### src/rtl/dma_rd_responder.sv
// Memory-side responder for the DMA read engine's descriptor and data fetch protocol.
// Optional build macro DMA_RSP_BSWAP_EN byte-swaps every returned dword.
module dma_rd_responder #(
  parameter int MEM_AW  = 10,
  parameter int ACK_DLY = 1
) (
  input  logic              clk,
  input  logic              rstb,
  input  logic              fetch_descp,
  input  logic [31:0]       addr_descp,
  input  logic [7:0]        length_descp,
  output logic              ack_fetch_descp,
  output logic              descpdata_valid,
  output logic [31:0]       descp_dword0,
  output logic [31:0]       descp_dword1,
  output logic [31:0]       descp_dword2,
  output logic [31:0]       descp_dword3,
  input  logic              fetch_data,
  input  logic [31:0]       addr_data,
  input  logic [7:0]        length_data,
  output logic              ack_fetch_data,
  output logic [31:0]       datafifo_wrdata,
  output logic              datafifo_datavalid,
  input  logic              rsp_stall,
  output logic              mem_rden,
  output logic [MEM_AW-1:0] mem_addr,
  input  logic [31:0]       mem_rddata,
  output logic              busy
);

  typedef enum logic [2:0] {IDLE, ACKW, DRD, DLAST, DVAL, FRD, FLAST} state_t;

  state_t            state_q, state_d;
  logic              is_data_q, is_data_d;
  logic [MEM_AW-1:0] base_q, base_d;
  logic [6:0]        beats_q, beats_d;
  logic [6:0]        issue_cnt_q, issue_cnt_d;
  logic [1:0]        ret_cnt_q, ret_cnt_d;
  logic [3:0]        dly_q, dly_d;
  logic              ack_descp_q, ack_descp_d;
  logic              ack_data_q, ack_data_d;
  logic              desc_valid_q, desc_valid_d;
  logic              datavalid_q, datavalid_d;
  logic              rvalid_q, rvalid_d;
  logic              mem_rden_q, mem_rden_d;
  logic [MEM_AW-1:0] mem_addr_q, mem_addr_d;
  logic              busy_q, busy_d;
  logic [31:0]       dword_q [4];
  logic [31:0]       dword_d [4];

  logic [8:0]        data_len_rnd;
  logic [31:0]       rd_word;
  logic              unused_bits;

  function automatic logic [31:0] ret_fmt(input logic [31:0] w);
`ifdef DMA_RSP_BSWAP_EN
    return {w[7:0], w[15:8], w[23:16], w[31:24]};
`else
    return w;
`endif
  endfunction

  // Descriptor length is fixed at 4 dwords and only dword address bits reach memory.
  assign unused_bits  = ^{length_descp, addr_descp, addr_data};
  assign data_len_rnd = {1'b0, length_data} + 9'd3;
  assign rd_word      = ret_fmt(mem_rddata);

  always_comb begin
    // NOTE: every variable gets a default here so no path leaves it unassigned (no latches).
    state_d      = state_q;
    is_data_d    = is_data_q;
    base_d       = base_q;
    beats_d      = beats_q;
    issue_cnt_d  = issue_cnt_q;
    ret_cnt_d    = ret_cnt_q;
    dly_d        = dly_q;
    ack_descp_d  = 1'b0;
    ack_data_d   = 1'b0;
    desc_valid_d = 1'b0;
    mem_rden_d   = 1'b0;
    mem_addr_d   = mem_addr_q;
    dword_d      = dword_q;
    rvalid_d     = mem_rden_q;
    datavalid_d  = mem_rden_q && is_data_q;

    // Memory data is valid the cycle after each issued read.
    if (rvalid_q && !is_data_q) begin
      dword_d[ret_cnt_q] = rd_word;
      ret_cnt_d          = ret_cnt_q + 2'd1;
    end

    case (state_q)
      IDLE: begin
        if (fetch_descp || fetch_data) begin
          is_data_d   = !fetch_descp;
          base_d      = fetch_descp ? addr_descp[MEM_AW+1:2] : addr_data[MEM_AW+1:2];
          beats_d     = fetch_descp ? 7'd4 : data_len_rnd[8:2];
          dly_d       = 4'(ACK_DLY);
          issue_cnt_d = '0;
          ret_cnt_d   = '0;
          state_d     = ACKW;
        end
      end
      ACKW: begin
        if (dly_q <= 4'd1) begin
          ack_descp_d = !is_data_q;
          ack_data_d  = is_data_q;
          if (!is_data_q)           state_d = DRD;
          else if (beats_q == '0)   state_d = IDLE;
          else                      state_d = FRD;
        end else begin
          dly_d = dly_q - 4'd1;
        end
      end
      DRD, FRD: begin
        if (!rsp_stall) begin
          mem_rden_d  = 1'b1;
          mem_addr_d  = base_q + MEM_AW'(issue_cnt_q);
          issue_cnt_d = issue_cnt_q + 7'd1;
          if (issue_cnt_q == beats_q - 7'd1)
            state_d = (state_q == DRD) ? DLAST : FLAST;
        end
      end
      DLAST: begin
        if (rvalid_q && ret_cnt_q == 2'd3) begin
          desc_valid_d = 1'b1;
          state_d      = DVAL;
        end
      end
      DVAL:    state_d = IDLE;
      // Stay until the last beat is on the output, then release.
      FLAST:   if (!mem_rden_q) state_d = IDLE;
      default: state_d = IDLE;
    endcase

    busy_d = (state_d != IDLE);
  end

  always_ff @(posedge clk or negedge rstb) begin
    if (!rstb) begin
      state_q      <= IDLE;
      is_data_q    <= 1'b0;
      base_q       <= '0;
      beats_q      <= '0;
      issue_cnt_q  <= '0;
      ret_cnt_q    <= '0;
      dly_q        <= '0;
      ack_descp_q  <= 1'b0;
      ack_data_q   <= 1'b0;
      desc_valid_q <= 1'b0;
      datavalid_q  <= 1'b0;
      rvalid_q     <= 1'b0;
      mem_rden_q   <= 1'b0;
      mem_addr_q   <= '0;
      busy_q       <= 1'b0;
      // NOTE: the dword registers are visible outputs, so they are reset like any other flop.
      dword_q      <= '{default: '0};
    end else begin
      // NOTE: non-blocking assignments keep every flop sampling pre-edge values.
      state_q      <= state_d;
      is_data_q    <= is_data_d;
      base_q       <= base_d;
      beats_q      <= beats_d;
      issue_cnt_q  <= issue_cnt_d;
      ret_cnt_q    <= ret_cnt_d;
      dly_q        <= dly_d;
      ack_descp_q  <= ack_descp_d;
      ack_data_q   <= ack_data_d;
      desc_valid_q <= desc_valid_d;
      datavalid_q  <= datavalid_d;
      rvalid_q     <= rvalid_d;
      mem_rden_q   <= mem_rden_d;
      mem_addr_q   <= mem_addr_d;
      busy_q       <= busy_d;
      dword_q      <= dword_d;
    end
  end

  assign ack_fetch_descp    = ack_descp_q;
  assign ack_fetch_data     = ack_data_q;
  assign descpdata_valid    = desc_valid_q;
  assign descp_dword0       = dword_q[0];
  assign descp_dword1       = dword_q[1];
  assign descp_dword2       = dword_q[2];
  assign descp_dword3       = dword_q[3];
  assign datafifo_datavalid = datavalid_q;
  assign datafifo_wrdata    = datavalid_q ? rd_word : 32'h0;
  assign mem_rden           = mem_rden_q;
  assign mem_addr           = mem_addr_q;
  assign busy               = busy_q;

endmodule
### config.mk
export PLATFORM = ihp-sg13g2
export DESIGN_NAME = dma_rd_responder
export DESIGN_NICKNAME = d
export VERILOG_FILES = /design/src/rtl/dma_rd_responder.sv
export SDC_FILE = /design/constraint.sdc
export NUM_CORES = 1
export LEC_CHECK = 0
export BUFFER_PORTS_ARGS = -buffer_cell sg13g2_buf_2
export CORE_ASPECT_RATIO = 0.8
export CORE_MARGIN = 30
export CORE_UTILIZATION = 51
export DETAILED_ROUTE_END_ITERATION = 8
export PLACE_DENSITY_LB_ADDON = 0.12
export SETUP_SLACK_MARGIN = 0.05
export SKIP_CTS_REPAIR_TIMING = 1
export SKIP_LAST_GASP = 1
export SLEW_MARGIN = 20
export SYNTH_ARGS = -nofsm -noshare
export SYNTH_HDL_FRONTEND = slang
export SYNTH_SLANG_ARGS = --single-unit
### constraint.sdc
create_clock -name clk -period 1.6 [get_ports clk]
set_input_delay 0.24 -clock clk [delete_from_list [all_inputs] [get_ports clk]]
set_output_delay 0.24 -clock clk [all_outputs]
set_load 0.005 [all_outputs]
==> summary.md, run 1 <==
| Metric | Value |
|---|---|
| Synthesized area | 0.0144 sq mm |
| Crit share post-route | 0.872 |
| GR peak layer | Metal2 |
| ANT cells | 0 |
| Measured slew at the worst slew-check pin | 321 ps |
| Layout cell share with drive strength beyond 1 | 0.326 |
| H-tree levels | 5 |
| Die W | 248 um |
| Largest family of logic cells by synthesized area | multiplexers |
| RSZ-0062 raised after global routing | no |
| Yosys reg bits | 179 |
| XOR/XNOR Fraction of Synth Area | 0.0324 |
| Clk buf depth | 3 |
| Post-DP HPWL | 27.1 mm |
| Post-route setup TNS | 0 ps |
| Routability cong. | 0.597 |
| Largest net degree at the start of global routing | 17 |
| Syn avg cell area | 22.7 sq um |
| Synth Warn # | 1 |
| Simple-gate share of the synthesized area | 0.103 |
| Max Cap Viol | 0 |
| Fin area | 0.0183 sq mm |
| CTS tree | done |
| Gr ovfl total | 0 |
| Pre-Repair DR Iteration Count | 4 |
| Hold Slack | 78.2 ps |
| GRT Overall Usage | 0.0848 |
| Final setup viols | 0 |
| Clk root buf | buf_8 |
| Drt total wl | 34.0 mm |
| Metal3 Usage GRT | 0.143 |
| Ys flop type | dfrbpq_1 |
| Routed via count | 5748 |
| Area fraction in compound gates after synthesis | 0.0466 |
| Num rows | 39 |
| DR DRC count | 0 |
| Syn_nets | 749 |
| Clock-pin slew on the worst setup and hold paths | 30 ps |
| Synth area leaders | dfrbpq_1, mux2_1, and2_1 |
| Clock Latency Late Sink | 370 ps |
| Post-route ant nets | 0 |
| WS Path Type | reg2reg |
| Area share of the largest cell type after synthesis | 0.611 |
| Final Skew | 6.76 ps |
| Routed len/inst | 35.1 um |
| Failing checks | fanout limit |
| Mux cell area share after synthesis | 0.169 |
| Register area share after synthesis | 0.611 |
| Die area | 0.0520 sq mm |
| Peak VDD IR | 0.00964 V |
| Clock Sink Count | 179 |
| Synthesized instance count | 632 |
| Pwr Density | 585 mW/mm^2 |
| Top post-synthesis cells by count | dfrbpq_1, mux2_1, and2_1 |
| CP required | 1830 ps |
| Wire length on Metal4 | 262 um |
| Metal2 Routed Length | 17.8 mm |
| Final Hold Vio Count | 0 |
| Data arrival, critical path | 1620 ps |
| Fill cell count | 1256 |
| Hold Path Class | in2reg |
| DR iter-0 viols | 229 |
| Tap cells | 0 |
| Cts bufs inserted | 49 |
| Status | finished, violations left |
| Core Area | 0.0276 sq mm |
| CP Launch Type | flop |
| Die Y | 210 um |
| Slew Limit Headroom | 0.872 |
| Synth area leader | dfrbpq_1 |
| Via density | 5.94 |
| IO Pins | 293 |
| Library cells used by synthesis | 37 |
| Metal2 capacity usage during global routing | 0.202 |
| Tmin final | 1390 ps |
| Initial core utilization | 0.520 |
| Metal4 usage | 0 |
| Area grow syn2layout | 27.7% |
| Most numerous cell in the Yosys netlist | dfrbpq_1 |
| Layout Nets | 1074 |
| F_max | 717 MHz |
| Crit Path Max Fanout | 6 |
| Initial antenna violation count | 0 |
| P_leak | 730 nW |
| First-pass GRT wire length | 49.7 mm |
| Metal3 WL | 15.9 mm |
| Slew Viols, Final | 0 |
| Number of global-route vias before repair | 6198 |
| Crit end category | flop |
| Max-fanout violation count | 1 |
| Port Buffer Count | 240 |
| Post-Place Cell Area | 0.0168 sq mm |
==> kinds of logic after synthesis <==
| logic type | after synthesis |
|---|---|
| buffers and inverters | 57 |
| muxes | 134 |
| AOI/OAI and AO/OA | 68 |
| DFF | 179 |
| and+or+nand+nor | 162 |
| xor gates and xnor gates | 32 |
==> critical path: stages, from the launching register on <==
cell and delay [ps]:
dfrbpq_1 220, or4_1 250, nor3_2 110, xnor2_1 110
nor3_2 80, nand4_1 210, mux2_1 190, nand3_1 100
==> per-layer routing <==
layer / share of wire / vias up
Metal1: - / 2981
Metal2: 0.52 / 2734
Metal3: 0.47 / 33
Metal4: 0.0077 / 0
Metal5: 0 / -
==> final timing paths <==
path                                          from                      endpoint  slack, ps  cells past startpoint
setup reg to reg            beats_q[0]$_DFFE_PN0P_          state_q[0]$_DFF_PN0_        210                      7
max in group asynchronous                     rstb  descp_dword1[10]$_DFFE_PN0P_        880                      4
hold / removal                      length_data[7]        beats_q[6]$_DFFE_PN0P_         80                      3
hold reg to reg            mem_addr[8]$_DFFE_PN0P_       mem_addr[8]$_DFFE_PN0P_        280                      2
setup / recovery            beats_q[0]$_DFFE_PN0P_          state_q[0]$_DFF_PN0_        210                      7
min in group asynchronous                     rstb       mem_addr[7]$_DFFE_PN0P_        290                      2
==> sequential cells by signal, indices dropped and copies added, names as in the netlist, 3 cells and up <==
register / count
base_q: 10
beats_q: 7
descp_dword0: 32
descp_dword1: 32
descp_dword2: 32
descp_dword3: 32
dly_q: 4
issue_cnt_q: 7
mem_addr: 10
state_q: 3
==> metrics by stage <==
step | setup WS [ps] | power (mW) | instances | utilization
2_1_floorplan | 420 | 6.15 | 632 | -
3_3_place_gp | 316 | 6.35 | 906 | 0.607
3_5_place_dp | 253 | 6.36 | 906 | 0.607
4_1_cts | 186 | 10.8 | 968 | 0.664
5_1_grt | 108 | 11.0 | 968 | 0.664
6_report | 205 | 10.7 | 968 | 0.664
==> cell usage in the layout (no fill, tap or decap), drive strengths merged, types with 5 or more instances in the layout <==
cell type | synthesis | layout
xnor2 | 22 | 22
a21o | 6 | 6
nand2b | 8 | 8
xor2 | 10 | 10
nor3 | 13 | 13
a22oi | 7 | 7
buf | 41 | 364
a21oi | 24 | 24
o21ai | 30 | 30
and2 | 36 | 36
nand3b | 6 | 6
nor2b | 13 | 13
dfrbpq | 179 | 179
nand3 | 8 | 8
nor2 | 23 | 23
nand4 | 5 | 5
nand2 | 34 | 34
inv | 16 | 29
mux2 | 134 | 134
==> report_power, final <==
group / switching, mW / internal, mW
sequential: 0.0150 / 6.03
clock: 1.43 / 2.99
combinational: 0.151 / 0.113
total: 1.60 / 9.13
==> layout make-up <==
cell class / count / area, sq um / area share
Inverter: 16 / 88.9 / 0.00485
Clock inverter: 13 / 70.8 / 0.00386
Clock buffer: 49 / 1500 / 0.0820
Sequential cell: 179 / 8770 / 0.478
Timing Repair Buffer: 315 / 2850 / 0.156
Multi-Input combinational cell: 396 / 5050 / 0.275
Note: power is estimated with default switching activity, not from simulation.
==> run 2: changes to the inputs <==
Settings changed: CORE_UTILIZATION 51 to 46, PLACE_DENSITY_LB_ADDON 0.12 to 0.15.
Clock period 1.6 ns to 1.15 ns, I/O delays scaled along.
==> run 2 against run 1 <==
The run ends with fanout limit, setup timing unresolved; critical path depth is the same; worst hold slack worse by 57 ps; clock power rose by 39%; wire length rose by 3.4%; register-to-register slack worse by 310 ps; global-route usage shrank 0.58 points; cell area up 5.7%; clock skew increased by 10 ps; sequential cell count unchanged; critical path type unchanged; critical endpoint unchanged; largest cell class unchanged.
==> summary.md, run 2 (synthesized netlist as in run 1, its figures left out) <==
| Metric | Value |
|---|---|
| Critical path origin | beats_q[3]$_DFFE_PN0P_ |
| Max Cap Viol | 0 |
| Routed via count | 5999 |
| Port Buffer Count | 240 |
| Hold wc startpoint | length_data[7] |
| CP most frequent cell | nor3_2 |
| Routability cong. | 0.586 |
| P_leak | 855 nW |
| Delay-heaviest family, CP | simple AND/OR/NAND/NOR gates |
| DR DRC count | 0 |
| Area grow syn2layout | 35.0% |
| Failing checks | fanout limit, setup timing |
| Initial antenna violation count | 0 |
| Wire length on Metal4 | 130 um |
| Gr ovfl total | 0 |
| Clk root buf | buf_8 |
| H-tree levels | 5 |
| Metal2 Routed Length | 18.8 mm |
| Layout Nets | 1140 |
| Pre-Repair DR Iteration Count | 4 |
| Clock Latency Late Sink | 380 ps |
| Crit Path Max Fanout | 3 |
| Most frequent cells in the layout | buf_2, dfrbpq_1, mux2_1, buf_1, buf_8 |
| Hold Path Class | in2reg |
| CP Launch Type | flop |
| Register area | 0.00878 sq mm |
| Cell Chain, Critical Path | or4_1 > nor3_2 > xnor2_1 > nor3_2 > nand4_1 > mux2_1 > nand3_1 |
| Slew Limit Headroom | 0.899 |
| Pwr Density | 774 mW/mm^2 |
| Initial core utilization | 0.471 |
| Drt total wl | 35.2 mm |
| Die Y | 218 um |
| Crit end category | flop |
| IO Pins | 293 |
| CP required | 1390 ps |
| RSZ-0062 raised after global routing | yes |
| Core Area | 0.0305 sq mm |
| Worst r2r src | beats_q[3]$_DFFE_PN0P_ |
| Tmin final | 1250 ps |
| Layout cell share with drive strength beyond 1 | 0.366 |
| Place WS | -99.7 ps |
| R2R depth | 7 |
| F_max | 798 MHz |
| Post-route ant nets | 0 |
| Max-fanout violation count | 1 |
| Status | finished, violations left |
| Routed len/inst | 34.0 um |
| Worst Path Buf+Inv | 0 |
| Hold Crit Endpoint | beats_q[6]$_DFFE_PN0P_ |
| Layout Utilization | 0.635 |
| DR iter-0 viols | 219 |
| R2r endpoint | state_q[0]$_DFF_PN0_ |
| Crit-path max cell delay | 250 ps |
| ANT cells | 0 |
| Via density | 5.80 |
| First-pass GRT wire length | 50.1 mm |
| CP max-delay cell | or4_1 |
| Final Skew | 16.8 ps |
| Final Hold Vio Count | 0 |
| PnR worst setup slack | -103 ps |
| Highest routed metal layer | Metal4 |
| Fill cell count | 1471 |
| Clock-pin slew on the worst setup and hold paths | 30 ps |
| Num rows | 41 |
| Slew Viols, Final | 0 |
| Data arrival, critical path | 1490 ps |
| WS Path Type | reg2reg |
| Cts bufs inserted | 49 |
| Post-DP HPWL | 27.7 mm |
| Final setup viols | 8 |
| Hold Slack | 21.1 ps |
| Metal3 WL | 16.2 mm |
| Number of global-route vias before repair | 6365 |
| Die W | 257 um |
| Multi-input gate area | 0.00511 sq mm |
| Tap cells | 0 |
| Commonest non-fill, non-tap cell in the layout | buf_2 |
| Largest net degree at the start of global routing | 17 |
| Peak VDD IR | 0.0165 V |
| Crit share post-route | 1.09 |
| GRT Overall Usage | 0.0790 |
| CTS tree | done |
| Clk buf depth | 3 |
| Reg2reg setup slack | -100 ps |
| Hold Path Depth | 3 |
| Die area | 0.0561 sq mm |
| Measured slew at the worst slew-check pin | 253 ps |
| Clock Sink Count | 179 |
## run 2: cell types whose count changed in the layout (fill, tap and decap cells not counted), sizes merged
| cell | change |
|---|---|
| buf | +47 |
| dlygate4sd3 | +19 |
## run 2: final cells by class
type,count,area share
flip-flops and latches,179,0.453
clock inverters,13,0.00365
multi-input cells,396,0.264
repair buffers,381,0.197
clock buffers,49,0.0776
inverters,16,0.00468
## run 2: worst max path at each step
stage / cells past startpoint / slack, ps / end
2_1_floorplan: 8 / 10 / state_q[0]$_DFF_PN0_
3_3_place_gp: 7 / -20 / state_q[0]$_DFF_PN0_
3_5_place_dp: 7 / -100 / state_q[0]$_DFF_PN0_
4_1_cts: 4 / -140 / datafifo_wrdata[4]
5_1_grt: 7 / -190 / state_q[0]$_DFF_PN0_
6_report: 7 / -100 / state_q[0]$_DFF_PN0_
## run 2: through the flow
step | total power [mW] | cell area [sq um] | TNS [ps] | std cells
detailed placement | 8.87 | 17200 | -240 | 946
CTS | 15.0 | 18800 | -3270 | 1008
floorplan | 8.55 | 14400 | 0 | 632
global route | 15.4 | 19400 | -2230 | 1034
global placement | 8.85 | 17200 | -24.3 | 946
finish | 15.0 | 19400 | -271 | 1034
## run 2: tightest hold or removal path: cells and delay by family
family / cells / cell delay (ps)
AND/OR/NAND/NOR: 1 / 40
buffers and inverters: 1 / 70
AO/OA/AOI/OAI: 1 / 60
## run 2: where the power goes
group          total (mW)  switching, mW  internal, mW
registers            8.41         0.0226          8.39
logic               0.429          0.219         0.210
clock network        6.16           2.00          4.16
total                15.0           2.24          12.8
## run 2: per-layer routing
metal	vias to the layer above	GRT usage
Metal3	36	0.134
Metal4	0	0
Metal1	3110	-
Metal2	2853	0.186
Metal5	-	0
==> run 3: changes to the inputs <==
Settings changed: ABC_AREA set to 1.
==> run 3 against run 2 <==
Via count grew 14%; critical endpoint is now mem_addr[9]$_DFFE_PN0P_; highest routed layer unchanged; synthesized cell count increased by 33%; register-to-register slack worse by 40 ps; the flow still finishes with violations (fanout limit, setup timing).
==> summary.md, run 3 <==
| Metric | Value |
|---|---|
| Status | finished, violations left |
| Failing checks | fanout limit, setup timing |
| Layout cell share with drive strength beyond 1 | 0.329 |
| Die area | 0.0552 sq mm |
| Post-Place Cell Area | 0.0173 sq mm |
| Yosys reg bits | 179 |
| Hold Path Depth | 3 |
| Syn avg cell area | 16.7 sq um |
| Place WS | -146 ps |
| Initial core utilization | 0.465 |
| Max-fanout violation count | 1 |
| Routed via count | 6864 |
| Post-DP HPWL | 28.4 mm |
| Data arrival, critical path | 1550 ps |
| Synth area leaders | dfrbpq_1, nand2_1, o21ai_1 |
| R2R depth | 13 |
| Top post-synthesis cells by count | nand2_1, dfrbpq_1, o21ai_1 |
| Crit-path max cell delay | 190 ps |
| Syn_nets | 958 |
| WS Path Type | reg2reg |
| Final Hold Vio Count | 0 |
| Hold Path Class | in2reg |
| Die Y | 216 um |
| Core Area | 0.0302 sq mm |
| PnR worst setup slack | -143 ps |
| ANT cells | 0 |
| Fill cell count | 1503 |
| Slew Viols, Final | 0 |
| Port Buffer Count | 240 |
| Most frequent cells in the layout | buf_2, nand2_1, dfrbpq_1, o21ai_1, buf_1 |
| Initial antenna violation count | 0 |
| P_leak | 826 nW |
| CP most frequent cell | nand3_1 |
| Slew Limit Headroom | 0.901 |
| Layout Nets | 1382 |
| Routability cong. | 0.597 |
| Area share of the largest cell type after synthesis | 0.624 |
| Pre-Repair DR Iteration Count | 5 |
| Commonest non-fill, non-tap cell in the layout | buf_2 |
| Placed insts | 1193 |
| First-pass GRT wire length | 50.8 mm |
| Routed len/inst | 27.7 um |
| Clock-pin slew on the worst setup and hold paths | 30 ps |
| RSZ-0062 raised after global routing | yes |
| Hold Slack | 18.1 ps |
| Layout Utilization | 0.648 |
| Library cells used by synthesis | 26 |
| CTS tree | done |
| Fin area | 0.0196 sq mm |
| Post-route ant nets | 0 |
| Measured slew at the worst slew-check pin | 247 ps |
| Clk buf depth | 3 |
| Post-route setup TNS | -528 ps |
| Register area share after synthesis | 0.624 |
| Clock Latency Late Sink | 380 ps |
| CP Launch Type | flop |
| Largest net degree at the start of global routing | 17 |
| Synthesized area | 0.0140 sq mm |
| Delay-heaviest family, CP | simple AND/OR/NAND/NOR gates |
| Crit end category | flop |
| Via density | 5.37 |
| H-tree levels | 5 |
| Peak VDD IR | 0.0170 V |
| Crit share post-route | 1.12 |
| Worst r2r src | issue_cnt_q[0]$_DFFE_PN0P_ |
| F_max | 773 MHz |
| Tap cells | 0 |
| Total power | 25.9 mW |
| Synthesized instance count | 841 |
| GRT Overall Usage | 0.0811 |
| Crit Path Max Fanout | 3 |
| DR iter-0 viols | 245 |
| Cell Chain, Critical Path | nand2_2 > o21ai_1 > nand2_1 > nand2_2 > nand2_2 > nand3_1 > nand3_1 > nand3_1 > buf_1 > nand4_1 > nand2_1 > nand3_1 > nand2_1 |
| Synth area leader | dfrbpq_1 |
| Clk root buf | buf_8 |
| IO Pins | 293 |
| Most numerous cell in the Yosys netlist | nand2_1 |
| Tmin final | 1290 ps |
| Cts bufs inserted | 49 |
| Area grow syn2layout | 39.3% |
| Ys flop type | dfrbpq_1 |
| Gr ovfl total | 0 |
| Clock Sink Count | 179 |
| Critical path origin | issue_cnt_q[0]$_DFFE_PN0P_ |
| Number of global-route vias before repair | 7141 |
| Max Cap Viol | 0 |
| Hold wc startpoint | length_data[7] |
| Die W | 255 um |
| Final Skew | 18.1 ps |
| Final setup viols | 6 |
| Drt total wl | 35.4 mm |
| DR DRC count | 0 |
| Num rows | 41 |
| Pwr Density | 1330 mW/mm^2 |
| CP required | 1410 ps |
| Worst Path Buf+Inv | 1 |
| WP depth | 13 |
| Synth Warn # | 1 |
| Final Non-Filler Cells | 1278 |
| CP max-delay cell | dfrbpq_2 |
==> run 3: cell types whose count changed after synthesis, sizes merged, moves of 7 or more <==
cell / change
nand3: +7
nor2b: -10
nand2: +170
o21ai: +126
nor2: +19
nand2b: +14
mux2: -134
and2: -35
inv: +89
xnor2: -8
==> run 3: cell families after synthesis <==
kind of cell | count (synthesis) | share of synthesized area
AO/OA/AOI/OAI | 189 | 0.123
XOR/XNOR | 20 | 0.0207
buffers and inverters | 147 | 0.0633
flip-flops | 179 | 0.624
AND/OR/NAND/NOR | 306 | 0.169
==> run 3: cell type report <==
cell class / instances / area (sq um) / area share
clock buffers: 51 / 1520 / 0.0776
clock inverters: 13 / 70.8 / 0.00362
inverters: 105 / 613 / 0.0313
multi-input cells: 515 / 4570 / 0.233
flip-flops and latches: 179 / 8780 / 0.449
repair buffers: 415 / 4020 / 0.206
==> run 3: per-layer routing <==
layer | routed length, um | global-route usage | vias to the layer above
Metal4 | 414 | 0 | 0
Metal2 | 18100 | 0.183 | 3111
Metal1 | - | - | 3685
Metal5 | 0 | 0 | -
Metal3 | 16900 | 0.145 | 68
==> run 3: power by group <==
group | total [mW] | switching, mW | internal (mW)
logic | 6.68 | 3.48 | 3.20
clock network | 6.12 | 1.94 | 4.18
registers | 13.1 | 1.02 | 12.1
total | 25.9 | 6.45 | 19.5
==> run 3: worst reg2reg max path, stage delays in order (launching register included) <==
cell	delay (ps)
dfrbpq_2	190
nand2_2	60
o21ai_1	120
nand2_1	80
nand2_2	40
nand2_2	50
nand3_1	50
nand3_1	100
nand3_1	100
buf_1	90
nand4_1	120
nand2_1	60
nand3_1	80
nand2_1	40
==> run 3: path summary, 6_finish.rpt <==
path	slack, ps	endpoint
hold / removal	20	beats_q[6]$_DFFE_PN0P_
min in group asynchronous	70	beats_q[5]$_DFFE_PN0P_
setup reg to reg	-140	mem_addr[9]$_DFFE_PN0P_
hold reg to reg	260	rvalid_q$_DFF_PN0_
setup / recovery	-140	mem_addr[9]$_DFFE_PN0P_
max in group asynchronous	690	descp_dword2[19]$_DFFE_PN0P_
